### src/rtl/id_ex_stage_pkg.sv
// Shared constants and types for the ID/EX pipeline register slice.
// Optional feature macro: ID_EX_MULT_STALL_EN (multi-cycle MULTU holding).
package id_ex_stage_pkg;

    // Control bundle widths
    localparam int EX_W  = 4;   // {RegDst, ALUOp[1:0], ALUSrc}
    localparam int MEM_W = 3;   // {MemRead, MemWrite, MemtoReg}
    localparam int WB_W  = 2;   // {RegWrite, MemtoReg}

    // Bundle bit positions
    localparam int MEM_READ_BIT  = 2;
    localparam int REG_WRITE_BIT = 1;

    // Decode values used to recognise MULTU
    localparam logic [1:0] ALUOP_RTYPE = 2'b10;
    localparam logic [5:0] FUNCT_MULTU = 6'b011001;

    // EX occupancy state
    typedef enum logic {
        ST_RUN  = 1'b0,
        ST_MULT = 1'b1
    } state_t;

endpackage

### src/rtl/id_ex_stage_hazard_detect.sv
// Load-use hazard detection between the instruction in EX and the one in ID.
// A load into $0 never creates a hazard.
module hazard_detect
    import id_ex_stage_pkg::*;
(
    input  logic       ex_valid,
    input  logic       ex_memread,
    input  logic [4:0] ex_rt,
    input  logic       id_valid,
    input  logic [4:0] id_rs,
    input  logic [4:0] id_rt,
    output logic       lu
);

    // A valid load in EX whose destination is read by the valid ID instruction
    always_comb begin
        lu = ex_valid & ex_memread & (ex_rt != 5'd0) & id_valid &
             ((ex_rt == id_rs) | (ex_rt == id_rt));
    end

endmodule

### src/rtl/id_ex_stage.sv
// ID/EX pipeline register with load-use bubbling, flush and, when the macro
// ID_EX_MULT_STALL_EN is defined, a multi-cycle hold for MULTU.
// Without the macro MULTU is an ordinary single-cycle instruction.
module id_ex_stage
    import id_ex_stage_pkg::*;
#(
    parameter int MULT_CYCLES = 32
) (
    input  logic              clk,
    input  logic              rst_n,
    input  logic              flush,
    input  logic              id_valid,
    input  logic [EX_W-1:0]   id_ex,
    input  logic [MEM_W-1:0]  id_mem,
    input  logic [WB_W-1:0]   id_wb,
    input  logic [31:0]       id_rs_data,
    input  logic [31:0]       id_rt_data,
    input  logic [31:0]       id_imm,
    input  logic [4:0]        id_rs,
    input  logic [4:0]        id_rt,
    input  logic [4:0]        id_rd,
    input  logic [5:0]        id_funct,
    input  logic [4:0]        id_shamt,
    output logic              ex_valid,
    output logic [EX_W-1:0]   ex_ex,
    output logic [MEM_W-1:0]  ex_mem,
    output logic [WB_W-1:0]   ex_wb,
    output logic [31:0]       ex_rs_data,
    output logic [31:0]       ex_rt_data,
    output logic [31:0]       ex_imm,
    output logic [4:0]        ex_rs,
    output logic [4:0]        ex_rt,
    output logic [4:0]        ex_rd,
    output logic [5:0]        ex_funct,
    output logic [4:0]        ex_shamt,
    output logic              stall,
    output logic              ex_hold
);

    logic lu;
    logic hold;
    logic bubble;

    hazard_detect u_hazard_detect (
        .ex_valid   (ex_valid),
        .ex_memread (ex_mem[MEM_READ_BIT]),
        .ex_rt      (ex_rt),
        .id_valid   (id_valid),
        .id_rs      (id_rs),
        .id_rt      (id_rt),
        .lu         (lu)
    );

`ifdef ID_EX_MULT_STALL_EN
    localparam logic [5:0] CNT_LOAD = 6'(MULT_CYCLES - 1);

    state_t     state;
    state_t     state_next;
    logic [5:0] cnt;
    logic [5:0] cnt_next;
    logic       id_is_multu;

    // EX is occupied while a MULTU still has cycles left to run
    always_comb begin
        hold        = (state == ST_MULT) && (cnt != 6'd0);
        id_is_multu = id_valid && (id_ex[2:1] == ALUOP_RTYPE) &&
                      (id_funct == FUNCT_MULTU);
    end

    // Next state: flush aborts, hold counts down, bubbles return to RUN,
    // a normal load starts a new multiply when the incoming op is MULTU
    always_comb begin
        state_next = state;
        cnt_next   = cnt;
        if (flush) begin
            state_next = ST_RUN;
            cnt_next   = 6'd0;
        end else if (hold) begin
            cnt_next   = cnt - 6'd1;
        end else if (lu) begin
            state_next = ST_RUN;
            cnt_next   = 6'd0;
        end else if (id_is_multu) begin
            state_next = ST_MULT;
            cnt_next   = CNT_LOAD;
        end else begin
            state_next = ST_RUN;
            cnt_next   = 6'd0;
        end
    end

    // State and down-counter registers
    always_ff @(posedge clk or negedge rst_n) begin
        if (!rst_n) begin
            state <= ST_RUN;
            cnt   <= 6'd0;
        end else begin
            state <= state_next;
            cnt   <= cnt_next;
        end
    end
`else
    // Without multi-cycle support EX is never held
    always_comb begin
        hold = 1'b0;
    end
`endif

    // Hazard-side outputs and the bubble decision for this edge
    always_comb begin
        ex_hold = hold;
        stall   = hold | (lu & ~hold);
        bubble  = flush | (~hold & lu);
    end

    // Pipeline register: bubble zeroes valid and controls, hold freezes
    // everything, otherwise the ID contents move into EX
    always_ff @(posedge clk or negedge rst_n) begin
        if (!rst_n) begin
            ex_valid   <= 1'b0;
            ex_ex      <= '0;
            ex_mem     <= '0;
            ex_wb      <= '0;
            ex_rs_data <= '0;
            ex_rt_data <= '0;
            ex_imm     <= '0;
            ex_rs      <= '0;
            ex_rt      <= '0;
            ex_rd      <= '0;
            ex_funct   <= '0;
            ex_shamt   <= '0;
        end else if (bubble) begin
            ex_valid   <= 1'b0;
            ex_ex      <= '0;
            ex_mem     <= '0;
            ex_wb      <= '0;
        end else if (!hold) begin
            ex_valid   <= id_valid;
            ex_ex      <= id_ex;
            ex_mem     <= id_mem;
            ex_wb      <= id_wb;
            ex_rs_data <= id_rs_data;
            ex_rt_data <= id_rt_data;
            ex_imm     <= id_imm;
            ex_rs      <= id_rs;
            ex_rt      <= id_rt;
            ex_rd      <= id_rd;
            ex_funct   <= id_funct;
            ex_shamt   <= id_shamt;
        end
    end

endmodule

### config.mk
export PLATFORM = ihp-sg13g2
export DESIGN_NAME = id_ex_stage
export DESIGN_NICKNAME = d
export VERILOG_FILES = /design/src/rtl/id_ex_stage_pkg.sv /design/src/rtl/id_ex_stage_hazard_detect.sv /design/src/rtl/id_ex_stage.sv
export SDC_FILE = /design/constraint.sdc
export NUM_CORES = 1
export LEC_CHECK = 0
export BUFFER_PORTS_ARGS = -buffer_cell sg13g2_buf_2
export CORE_MARGIN = 24
export CORE_UTILIZATION = 51
export DETAILED_ROUTE_END_ITERATION = 8
export GPL_TIMING_DRIVEN = 0
export PLACE_DENSITY = 0.87
export SYNTH_ARGS = -nofsm -noshare
export SYNTH_HDL_FRONTEND = slang
export SYNTH_SLANG_ARGS = --single-unit
### constraint.sdc
create_clock -name clk -period 2.3 [get_ports clk]
set_input_delay 0.345 -clock clk [delete_from_list [all_inputs] [get_ports clk]]
set_output_delay 0.345 -clock clk [all_outputs]
set_load 0.01 [all_outputs]
---- Word-level counts from Yosys, hierarchy flattened ----
Cells that the tools add are included.
storage, ports and cells
  bits in registers ....................... 132
  output and inout bits ................... 134
  logic and storage cells ................. 25
cells by class
  equal/unequal tests ..................... 2
  muxes and demuxes ....................... 4
  bitwise operators ....................... 6
  reductions and logical operators ........ 1
operator list
  cell                number
  5-bit == test       2
  5-bit nonzero test  1
  1-bit AND           4
  4-bit 2-to-1 mux    1
  3-bit 2-to-1 mux    1
  2-bit 2-to-1 mux    1
  1-bit bitwise OR    2
  1-bit 2-to-1 mux    1

---- Depth between registers and ports, before layout ----
Gate-level depths: netlist of the first run.
  word-level depth ........................ 6
  gate-level depth with buffers ........... 8

---- Hierarchy ----
A second synthesis of the first run with hierarchy kept.
unflattened totals
  cells, all modules ...................... 300
  area total of the unflattened synthesis .. 9,563.7 µm²
by module, submodules not included
  module         instances  cells an instance  area an instance (µm²)  seq. area each (µm²)
  id_ex_stage    1          282                9,327.8                 6,466.5
  hazard_detect  1          18                 235.9                   0.0

---- Worst setup path before layout of the first run ----
No wires, ideal clock.
  path kind ............................... input to register
  from .................................... in id_valid
  to ...................................... reg ex_imm[21]
  setup time .............................. 0.122 ns
  arrival ................................. 1.287 ns
  required time ........................... 2.178 ns
  setup slack ............................. 0.892 ns
  cell stages on the path ................. 8
  buffers on the path ..................... 3
  cells stage by stage .................... nand3_1 -> nor4_2 -> a22oi_1 -> o21ai_1 -> buf_8 -> buf_16 -> buf_16 -> mux2_1
between the ends
  longest elaborated chain between the ends .. 3
ends and longest elaborated chain
  what                     RTL line                         source
  start, declared          id_ex_stage.sv:12                input logic id_valid,
  1-bit AND (2 in series)  id_ex_stage_hazard_detect.sv:17  lu = ex_valid & ex_memread & (ex_rt != 5'd0) & id_valid &
  1-bit bitwise OR         id_ex_stage.sv:113               bubble = flush | (~hold & lu);
  end signal, assigned     id_ex_stage.sv:144               ex_imm <= id_imm;
  end, declared            id_ex_stage.sv:30                output logic [31:0] ex_imm,
No other way between the ends.
A chain may end at the register's enable or synchronous reset.

---- Worst setup path after layout of the first run ----
  from .................................... reg ex_rt[1]
  to ...................................... reg ex_rs_data[13]
between the ends
  longest elaborated chain between the ends .. 5
  elaborated cells between the ends (all ways) .. 8
  classes of those cells .................. eq/ne (2); bitwise (5); reduce/logical (1)
ends and longest elaborated chain
  what                     RTL line                         source
  start, declared          id_ex_stage.sv:32                output logic [4:0] ex_rt,
  start signal, assigned   id_ex_stage.sv:146               ex_rt <= id_rt;
  5-bit nonzero test       id_ex_stage_hazard_detect.sv:17
  1-bit AND (2 in series)  id_ex_stage_hazard_detect.sv:17
  1-bit AND (*)            id_ex_stage_hazard_detect.sv:17
  1-bit bitwise OR (*)     id_ex_stage.sv:113
  end signal, assigned     id_ex_stage.sv:142               ex_rs_data <= id_rs_data;
  end, declared            id_ex_stage.sv:28                output logic [31:0] ex_rs_data,
Mark *: on every way between the ends. The rest lies on a longest branch, timed or not.

==> results of run 1 <==
-- per-layer routing --
| metal | routed length, µm | vias to the layer above |
|---|---|---|
| Metal2 | 13000 | 1727 |
| Metal5 | 0 | - |
| Metal3 | 11100 | 27 |
| Metal1 | - | 1935 |
| Metal4 | 197 | 0 |
-- power by group through the flow --
stage / Clock [mW] / Combinational (mW) / Sequential (mW)
after detailed placement: 0 / 0.612 / 3.40
after global routing: 1.82 / 0.648 / 3.39
after floorplan: 0 / 0.221 / 3.43
after CTS: 1.70 / 0.614 / 3.38
final: 1.69 / 0.606 / 3.38
after global placement: 0 / 0.579 / 3.40
-- metrics by stage --
stage / TNS [ns] / util [%] / worst slack (ns)
after floorplan: 0 / - / 0.892
after global placement: 0 / 66.5 / 0.182
after detailed placement: -3.43 / 68.0 / -0.138
after CTS: 0 / 72.8 / 0.0326
after global routing: 0 / 72.8 / 0.161
final: 0 / 72.8 / 0.274
-- cell usage in the layout (no fill, tap or decap), types with 2 or more instances in the layout --
master,n
buf_16,8
dfrbpq_1,132
buf_4,33
buf_2,269
nand2b_1,5
buf_1,39
nor2_1,13
o21ai_1,6
buf_8,22
mux2_1,117
xor2_1,10
nor4_2,2
inv_1,20
-- synth_stat cells --
master / number / area, µm²
nor2_1: 13 / 94.3
nor4_2: 2 / 43.5
buf_8: 6 / 142
buf_16: 8 / 363
dfrbpq_1: 132 / 6470
xor2_1: 10 / 145
nor2b_1: 1 / 9.07
buf_2: 1 / 9.07
a22oi_1: 1 / 10.8
nor4_1: 1 / 10.9
buf_1: 2 / 14.5
mux2_1: 117 / 2120
nand2b_1: 5 / 45.4
o21ai_1: 6 / 54.4
inv_1: 16 / 87.1
a221oi_1: 1 / 14.5
tielo: 1 / 7.26
nand3_1: 1 / 9.07
-- cells by family (layout without fill, tap and decap cells) --
group,Yosys count,after routing,synth area share [%]
mux,117,117,22.0
compound gates,8,8,0.827
xor+xnor,10,10,1.50
simple gates,23,23,2.20
flops,132,132,67.0
buf+inv,33,391,6.37
other cells,1,1,0.0752
-- state kept, by name (all words and copies together) (netlist names) --
| signal | count |
|---|---|
| ex_imm | 32 |
| ex_rs_data | 32 |
| ex_rs | 5 |
| ex_mem | 3 |
| ex_rt | 5 |
| ex_shamt | 5 |
| ex_rd | 5 |
| ex_valid | 1 |
| ex_wb | 2 |
| ex_funct | 6 |
| ex_rt_data | 32 |
| ex_ex | 4 |
-- worst paths after layout --
| kind | startpoint | endpoint | slack (ns) | depth (start not counted) |
|---|---|---|---|---|
| min in group asynchronous | rst_n | ex_rt_data[3]$_DFFE_PN0N_ | 0.31 | 2 |
| max in group asynchronous | rst_n | ex_rs_data[5]$_DFFE_PN0N_ | 1.24 | 5 |
| worst max-delay path | ex_rt[1]$_DFFE_PN0N_ | ex_rs_data[13]$_DFFE_PN0N_ | 0.27 | 10 |
| worst min-delay path | id_ex[0] | ex_ex[0]$_DFF_PN0_ | 0.08 | 3 |
| worst max register to register | ex_rt[1]$_DFFE_PN0N_ | ex_rs_data[13]$_DFFE_PN0N_ | 0.27 | 10 |
| worst min register to register | ex_rt_data[13]$_DFFE_PN0N_ | ex_rt_data[13]$_DFFE_PN0N_ | 0.32 | 1 |
-- worst max-delay path: cells and delay by family (launching register included) --
kind,cells,cell delay (ns)
multiplexers,1,0.22
AND/OR/NAND/NOR,1,0.18
flip-flops,1,0.24
XOR/XNOR,1,0.14
AO/OA/AOI/OAI,2,0.29
buffers and inverters,5,0.82
-- cell type report --
| class | instances | area share, % |
|---|---|---|
| sequential | 132 | 48.9 |
| timing repair buffer | 305 | 20.4 |
| clock inverter | 4 | 0.165 |
| buffer | 17 | 3.99 |
| clock buffer | 49 | 6.47 |
| tie | 1 | 0.0549 |
| multi-input combinational | 158 | 19.4 |
| inverter | 16 | 0.658 |
-- repair_timing --
action | 4_1_cts | 5_1_grt
resized for setup | 0 | 1
endpoints found under the hold margin | 0 | 0
endpoints found under the setup margin | 0 | 29
==> metrics.md, run 1 <==
| Metric | Value |
|---|---|
| Avg Cell Area, Syn | 29.8 µm² |
| # clock sinks | 132 |
| RSZ-0062 raised after global routing | no |
| Vias per cell | 5.41 |
| Hold Fails Final Rpt | 0 |
| Worst Path Arrival | 2.32 ns |
| Buffers on Ports | 267 |
| Share of layout cells above drive strength 1 | approximately half |
| Finished Layout Cells | 682 |
| Antenna viol nets, final | 0 |
| Placed cell count | 629 |
| Metal3 Usage GRT | about 15% |
| Fin nets | around 820 |
| Number of global-route vias before repair | 4195 |
| Final Max Tran Viols | 0 |
| Crit start category | register |
| Final WL | between 20000 and 25000 µm |
| Max-cap violations | 0 |
| Relative slew margins | 87.5% |
| Combinational power share | 10.7% |
| Maximum clock frequency | 494 MHz |
| Violated checks | max-fanout violations |
| Synthesis-to-finish area growth | 37.1% |
| Crit path kind | reg -> reg |
| Ant diodes | 0 |
| First-pass GRT wire length | 34400 µm |
| Global Route Usage Sum | 9.17% |
| Post-Synthesis Cells | 324 |
| Placeable Area | roughly 0.018 mm² |
| Vias | 3689 |
| Horiz. Die Dim | 186 µm |
| Setup Viol. Count Final | 0 |
| Seq cells post-synth | roughly 130 |
| DRC viols | 0 |
| Minimum clock period | between 2 and 2.5 ns |
| Max-fanout violation count | 1 |
| Area of the mapped netlist | roughly 0.0096 mm² |
| Post-CTS setup buffer count | 0 |
| Cell breakdown of the critical path | xor2_1 -> nor4_2 -> a22oi_1 -> o21ai_1 -> buf_8 -> buf_16 -> buf_2 -> buf_16 -> buf_1 -> mux2_1 |
| Initial DRC count | about 160 |
| Std cell rows | 35 |
| Sw Ratio | between 15 and 20% |
| Sw power | 989 µW |
| GR Util Metal4 | 0.0786% |
| CP endpoint kind | register |
| Status | finished, violations left |
| TritonRoute pass-1 iters | 4 |
| Post-DP Area | ~0.012 mm² |
| Post-DP HPWL | 19900 µm |
| Largest net degree at the start of global routing | 17 |
| Post-CTS Hold Fix Bufs | 0 |
| Crit path largest cell delay | 0.24 ns |
| Overall power | 5.67 mW |
| Initial antenna violation count | 0 |
| Grt peak-use layer | Metal2 |
| Final period util | 88.1% |
| WL/cell | 35.6 µm |
| Tapcells | 0 |
| Slowest CP cell | dfrbpq_1 |
| Post-synth net total | 459 |
| TritonCTS clock tree | done |
| Ys Warns | 1 |
| CTS Buf Count | 49 |
| Critical Path Most Common Cell | buf_16 |
| Routability cong. | 0.592 |
| H-tree Lvls | 5 |
| Yosys cell types | 18 |
| Multi-input logic area | ~0.0026 mm² |
| Metal2 global-route usage | a little under a quarter |
| Maximum vdd drop | roughly 12 mV |
| P_int | about 4.7 mW |
| Worst skew pair latency | about 0.42 ns |
| Root buffer cell | buf_4 |
| Fill cells | around 760 |
| Die Footprint | 0.0344 mm² |
| Seq/Total Area, Yosys | between 60% and 70% |
| CP Data Required Time | 2.59 ns |
| Slew @ Worst Pin | 0.313 ns |
| Leakage | 428 nW |
| Final hold slack | around 0.08 ns |
| Register area | 0.00647 mm² |
| CTS max path bufs | 3 |
| Share of power burned in registers | 59.6% |
| Worst min path class | in -> reg |
| Worst Path Max Fanout | 8 |
| Die Ht | 186 µm |
| Final instance area | 0.0132 mm² |
| Max Clock Skew | 0.0113 ns |
| Starting Density | 53.1% |
| CTS clk-pin slew, worst paths | ~0.040 ns |
| I/O Pins | ~270 |
| P per Cell Area | 429 mW/mm² |
| Clock power frac | roughly 30% |
| Remaining Overflow, GRT | 0 |
No activity file was read; power rests on OpenSTA's default activity.
==> inputs of run 2 (changes only) <==
--- a/config.mk
+++ b/config.mk
@@ -7,10 +7,11 @@
 export LEC_CHECK = 0
 export BUFFER_PORTS_ARGS = -buffer_cell sg13g2_buf_2
 export CORE_MARGIN = 24
-export CORE_UTILIZATION = 51
+export CORE_UTILIZATION = 52
+export CTS_BUF_LIST = sg13g2_buf_8
 export DETAILED_ROUTE_END_ITERATION = 8
 export GPL_TIMING_DRIVEN = 0
-export PLACE_DENSITY = 0.87
+export PLACE_DENSITY = 0.88
 export SYNTH_ARGS = -nofsm -noshare
 export SYNTH_HDL_FRONTEND = slang
 export SYNTH_SLANG_ARGS = --single-unit
==> run 2 against run 1 <==
Compared with the run above:
- the flow still finishes with violations (max-fanout violations)
- non-clock buffer count did not move
- worst hold slack better by 0.12 ns
- via count rose by 0.60%
- sequential power about the same
- clock skew is 0.0022 ns lower
- clock-buffer cell count unchanged
- setup slack gained 0.045 ns
- wire length shrank 0.40%
- critical path type unchanged
- critical endpoint is now ex_rs_data[14]$_DFFE_PN0N_
- largest cell class unchanged
==> metrics.md, run 2 (synthesis gave the netlist of run 1 again) <==
| Metric | Value |
|---|---|
| TritonCTS clock tree | done |
| Final Max Tran Viols | 0 |
| Die Footprint | 0.0339 mm² |
| Number of global-route vias before repair | around 4200 |
| Routability cong. | slightly above 0.6 |
| Final Util | 75.3% |
| Fin nets | 815 |
| Synthesis-to-finish area growth | 40.2% |
| Post-DP Area | 0.0123 mm² |
| Horiz. Die Dim | 184 µm |
| Ant diodes | 0 |
| # clock sinks | between 100 and 150 |
| Most common cell after layout, fill and taps aside | buf_2 |
| CP Capture Point | ex_rs_data[14]$_DFFE_PN0N_ |
| Worst setup margin | 0.319 ns |
| Crit path kind | reg -> reg |
| I/O Pins | between 200 and 300 |
| DR WL Metal3 | 10900 µm |
| CTS max path bufs | 3 |
| Initial DRC count | 195 |
| Worst Path Max Fanout | 8 |
| Max-fanout violation count | 1 |
| Maximum vdd drop | roughly 4.8 mV |
| Worst r2r src | ex_rt[1]$_DFFE_PN0N_ |
| Worst Path Arrival | 2.15 ns |
| Critical Path Source | ex_rt[1]$_DFFE_PN0N_ |
| WL/cell | 35.5 µm |
| Buffers on Ports | 267 |
| Relative slew margins | approximately nine tenths |
| CTS clk-pin slew, worst paths | around 0.02 ns |
| CP endpoint kind | register |
| Global Route Usage Sum | a little under a tenth |
| Worst skew pair latency | 0.30 ns |
| Max Clock Skew | 0.00909 ns |
| Root buffer cell | buf_8 |
| Placeable Area | 0.0180 mm² |
| Final period util | 86.1% |
| Post-DP HPWL | 19900 µm |
| Initial antenna violation count | 0 |
| Leakage | about 420 nW |
| Setup Viol. Count Final | 0 |
| P per Cell Area | 465 mW/mm² |
| DRT Metal2 WL | between 10000 and 15000 µm |
| Vias | between 3000 and 4000 |
| Slew @ Worst Pin | ~0.29 ns |
| Antenna viol nets, final | 0 |
| Maximum clock frequency | 505 MHz |
| Die Ht | around 180 µm |
| Tapcells | 0 |
| Largest net degree at the start of global routing | 17 |
| Reg-to-reg setup timing slack | 0.32 ns |
| Remaining Overflow, GRT | 0 |
| DP Worst Slack | -0.0711 ns |
| Minimum clock period | 1.98 ns |
| Share of layout cells above drive strength 1 | 49.0% |
| CTS Buf Count | 49 |
| Status | finished, violations left |
| Reg2reg path depth | 10 |
| Regs by FF count | ex_imm x32, ex_rs_data x32, ex_rt_data x32 |
| Std cell rows | 35 |
| Crit start category | register |
| Final hold slack | 0.197 ns |
| Hold Fails Final Rpt | 0 |
| Final WL | ~24000 µm |
| Total negative slack | 0 ns |
| DRC viols | 0 |
| TritonRoute pass-1 iters | 4 |
| Starting Density | a little over half |
| Max-cap violations | 0 |
| Worst min path class | in -> reg |
| Final instance area | 0.0135 mm² |
| First-pass GRT wire length | 34000 µm |
| H-tree Lvls | 5 |
| WL Metal4 | 65 µm |
| Vias per cell | 5.44 |
| Post-CTS setup buffer count | 0 |
| Post-CTS Hold Fix Bufs | 0 |
| Reg2reg end | ex_rs_data[14]$_DFFE_PN0N_ |
| CP Data Required Time | 2.47 ns |
| Violated checks | max-fanout violations |
| Commonest non-fill, non-tap cells in the layout | 269 x buf_2, 132 x dfrbpq_1, 117 x mux2_1, 55 x buf_8, 39 x buf_1 |
| RSZ-0062 raised after global routing | no |
## run 2: cell count changes in the layout (fill, tap and decap cells not counted)
cell   change
buf_8     +33
buf_4     -33
## run 2: where the power goes
part           switching [mW]  total (mW)  internal (mW)
registers              0.0798        3.39           3.31
logic                   0.257       0.604          0.347
clock network           0.744        2.30           1.56
## run 2: worst max-delay path, cell delays in order, from the launching register on
cell and delay [ns]:
dfrbpq_1 0.23, xor2_1 0.13, nor4_2 0.18, a22oi_1 0.12
o21ai_1 0.17, buf_8 0.14, buf_16 0.08, buf_2 0.23
buf_16 0.14, buf_1 0.21, mux2_1 0.23
## run 2: final cells by class
cell class	instances	area [µm²]
Sequential cell	132	6470
Timing Repair Buffer	305	2700
Clock inverter	4	21.8
Tie cell	1	7.26
Buffer	17	528
Clock buffer	49	1160
Multi-Input combinational cell	158	2560
Fill cell	687	4450
Inverter	16	87.1
## run 2: per-layer routing
metal	up-vias	track usage, %	part of all wire, %
Metal5	-	0	0
Metal2	1750	23.2	55
Metal4	0	0	0.27
Metal1	1945	-	-
Metal3	16	15.1	45
## run 2: what timing repair did
item,in CTS,in global routing
gates resized for setup,0,1
endpoints found under the setup margin,0,7
hold endpoints to repair,0,0
## run 2: through the flow
step / total power [mW] / std cells
after floorplan: 3.65 / 324
after global placement: 3.98 / 591
after detailed placement: 4.01 / 629
after CTS: 6.32 / 682
after global routing: 6.48 / 682
final: 6.29 / 682
## run 2: worst min-delay path by stage
stage                     cells after the start  slack [ns]                          to                  startpoint
after global placement                        1        0.31  ex_rs_data[11]$_DFFE_PN0N_  ex_rs_data[11]$_DFFE_PN0N_
after CTS                                     3        0.19         ex_mem[1]$_DFF_PN0_                   id_mem[1]
final                                         3        0.20         ex_mem[1]$_DFF_PN0_                   id_mem[1]
after global routing                          3        0.17         ex_mem[1]$_DFF_PN0_                   id_mem[1]
after detailed placement                      1        0.31        ex_rd[1]$_DFFE_PN0N_        ex_rd[1]$_DFFE_PN0N_
after floorplan                               1        0.32  ex_rs_data[19]$_DFFE_PN0N_  ex_rs_data[19]$_DFFE_PN0N_
==> inputs of run 3 (changes only) <==
--- a/config.mk
+++ b/config.mk
@@ -11,7 +11,7 @@
 export CTS_BUF_LIST = sg13g2_buf_8
 export DETAILED_ROUTE_END_ITERATION = 8
 export GPL_TIMING_DRIVEN = 0
-export PLACE_DENSITY = 0.88
+export PLACE_DENSITY = 0.87
 export SYNTH_ARGS = -nofsm -noshare
 export SYNTH_HDL_FRONTEND = slang
 export SYNTH_SLANG_ARGS = --single-unit
==> run 3 against run 2 <==
Compared with the run above:
- the flow still finishes with violations (max-fanout violations)
- global-route usage up 0.24 points
- clock skew is 0.00094 ns higher
- power barely moved
- clock-buffer cell count stayed put
- largest cell class unchanged
- setup slack got worse by 0.18 ns
- cell area fell by 0.17%
==> metrics.md, run 3 (synthesis gave the netlist of run 1 again) <==
| Metric | Value |
|---|---|
| TritonRoute pass-1 iters | 4 |
| Grt peak-use layer | Metal2 |
| H-tree Lvls | 5 |
| Final instance area | 0.0135 mm² |
| CTS Buf Count | 49 |
| Global Route Usage Sum | 9.61% |
| P_int | around 5.2 mW |
| Worst min path class | in -> reg |
| Clock power frac | between 30% and 40% |
| Largest net degree at the start of global routing | 17 |
| Maximum vdd drop | 6.59 mV |
| Hold_sp | id_ex[1] |
| First-pass GRT wire length | between 30000 and 40000 µm |
| Most common cell after layout, fill and taps aside | buf_2 |
| Max-fanout violation count | 1 |
| CP Data Required Time | 2.47 ns |
| Share of layout cells above drive strength 1 | roughly half |
| Placed cell count | approximately 630 |
| Final period util | 94.0% |
| Setup Viol. Count Final | 0 |
| CTS max path bufs | 3 |
| Die Ht | 184 µm |
| Root buffer cell | buf_8 |
| Slew @ Worst Pin | 0.487 ns |
| Starting Density | 53.7% |
| Leakage | 419 nW |
| Worst Path Arrival | around 2.3 ns |
| Regs by FF count | ex_imm x32, ex_rs_data x32, ex_rt_data x32 |
| Hold Fails Final Rpt | 0 |
| Violated checks | max-fanout violations |
| Buffers on Ports | about 270 |
| Final hold slack | 0.199 ns |
| Post-DP HPWL | between 20000 and 25000 µm |
| Commonest non-fill, non-tap cells in the layout | 268 x buf_2, 132 x dfrbpq_1, 117 x mux2_1, 55 x buf_8, 37 x buf_1 |
| Initial DRC count | 209 |
| Placeable Area | 0.0180 mm² |
| Synthesis-to-finish area growth | 39.9% |
| Worst r2r src | ex_rt[4]$_DFFE_PN0N_ |
| Vias per cell | ~5.6 |
| Finished Layout Cells | 679 |
| Minimum clock period | 2.16 ns |
| Sw Ratio | ~17% |
| Final Max Tran Viols | 0 |
| CP endpoint kind | register |
| Status | finished, violations left |
| Post_cts resized | 0 |
| Tapcells | 0 |
| Sw power | ~1.1 mW |
| Vias | 3789 |
| Crit path kind | reg -> reg |
| Initial antenna violation count | 0 |
| Remaining Overflow, GRT | 0 |
| Worst skew pair latency | 0.30 ns |
| Maximum clock frequency | 463 MHz |
| Hold path depth | 3 |
| Max-cap violations | 0 |
| Final WL | 24700 µm |
| P per Cell Area | around 470 mW/mm² |
| DRC viols | 0 |
| Fin nets | 812 |
| Combinational power share | 9.6% |
| Metal3 Usage GRT | ~16% |
| Max Clock Skew | 0.0100 ns |
| Post-CTS setup buffer count | 0 |
| Std cell rows | 35 |
| RSZ-0062 raised after global routing | no |
| Worst Path Max Fanout | 8 |
| Post-DP Area | 0.0123 mm² |
| I/O Pins | approximately 270 |
| GR Util Metal4 | 0% |
| Number of global-route vias before repair | between 4000 and 5000 |
| Routability cong. | between 0.6 and 0.7 |
| TritonCTS clock tree | done |
| Hold EP | ex_ex[1]$_DFF_PN0_ |
| Relative slew margins | 80.6% |
| # clock sinks | 132 |
| Horiz. Die Dim | 184 µm |
| Reg2reg end | ex_rs_data[5]$_DFFE_PN0N_ |
| Antenna viol nets, final | 0 |
| Metal2 global-route usage | 23.3% |
| Crit start category | register |
| WL/cell | 36.4 µm |
| Total negative slack | 0 ns |
| Share of power burned in registers | 53.8% |
| CTS clk-pin slew, worst paths | 0.03 ns |
| Reg2reg path depth | 10 |
| Ant diodes | 0 |
| Post-CTS Hold Fix Bufs | 0 |
| Reg-to-reg setup timing slack | ~0.14 ns |
| Die Footprint | 0.0339 mm² |
run 3: changes by cell type in the layout (fill, tap and decap cells not counted):
cell | previous run | this run
buf_2 | 269 | 268
buf_1 | 39 | 37
run 3: worst max path at each step:
stage	start	to	slack, ns	cells past startpoint
6_report	ex_rt[4]$_DFFE_PN0N_	ex_rs_data[5]$_DFFE_PN0N_	0.14	10
3_3_place_gp	rst_n	ex_rd[1]$_DFFE_PN0N_	0.21	1
4_1_cts	ex_rt[1]$_DFFE_PN0N_	ex_rs_data[5]$_DFFE_PN0N_	0.13	10
2_1_floorplan	id_valid	ex_imm[21]$_DFFE_PN0N_	0.89	8
3_5_place_dp	id_valid	ex_rs_data[5]$_DFFE_PN0N_	-0.06	11
5_1_grt	ex_rt[4]$_DFFE_PN0N_	ex_rs_data[16]$_DFFE_PN0N_	0.004	10
run 3: routing by layer:
layer | up-vias | wire length (µm)
Metal4 | 0 | 168
Metal3 | 41 | 11600
Metal5 | - | 0
Metal2 | 1815 | 12900
Metal1 | 1933 | -
run 3: cell type report:
| cell class | instances | area [µm²] |
|---|---|---|
| clock inverter | 4 | 21.8 |
| tie | 1 | 7.26 |
| fill | 677 | 4470 |
| multi-input combinational | 158 | 2560 |
| clock buffer | 49 | 1160 |
| inverter | 16 | 87.1 |
| sequential | 132 | 6470 |
| buffer | 17 | 528 |
| timing repair buffer | 302 | 2680 |
run 3: worst max-delay path: stages, from the launching register on:
cell and delay (ns):
dfrbpq_1 0.26, xor2_1 0.12, nor4_2 0.17, a22oi_1 0.11
o21ai_1 0.15, buf_8 0.14, buf_16 0.08, buf_1 0.38
buf_16 0.18, buf_1 0.22, mux2_1 0.22
run 3: power groups by stage:
| stage | sequential, mW | combinational (mW) | clock, mW |
|---|---|---|---|
| finish | 3.39 | 0.606 | 2.31 |
| global route | 3.40 | 0.649 | 2.44 |
| CTS | 3.39 | 0.614 | 2.32 |
| detailed placement | 3.40 | 0.611 | 0 |
| global placement | 3.41 | 0.578 | 0 |
| floorplan | 3.43 | 0.221 | 0 |
run 3: per-stage QoR:
step | power (mW) | worst slack, ns | utilization (%)
2_1_floorplan | 3.65 | 0.892 | -
3_3_place_gp | 3.98 | 0.209 | 67.2
3_5_place_dp | 4.01 | -0.0589 | 68.6
4_1_cts | 6.32 | 0.126 | 75.1
5_1_grt | 6.49 | 0.00351 | 75.1
6_report | 6.30 | 0.138 | 75.1
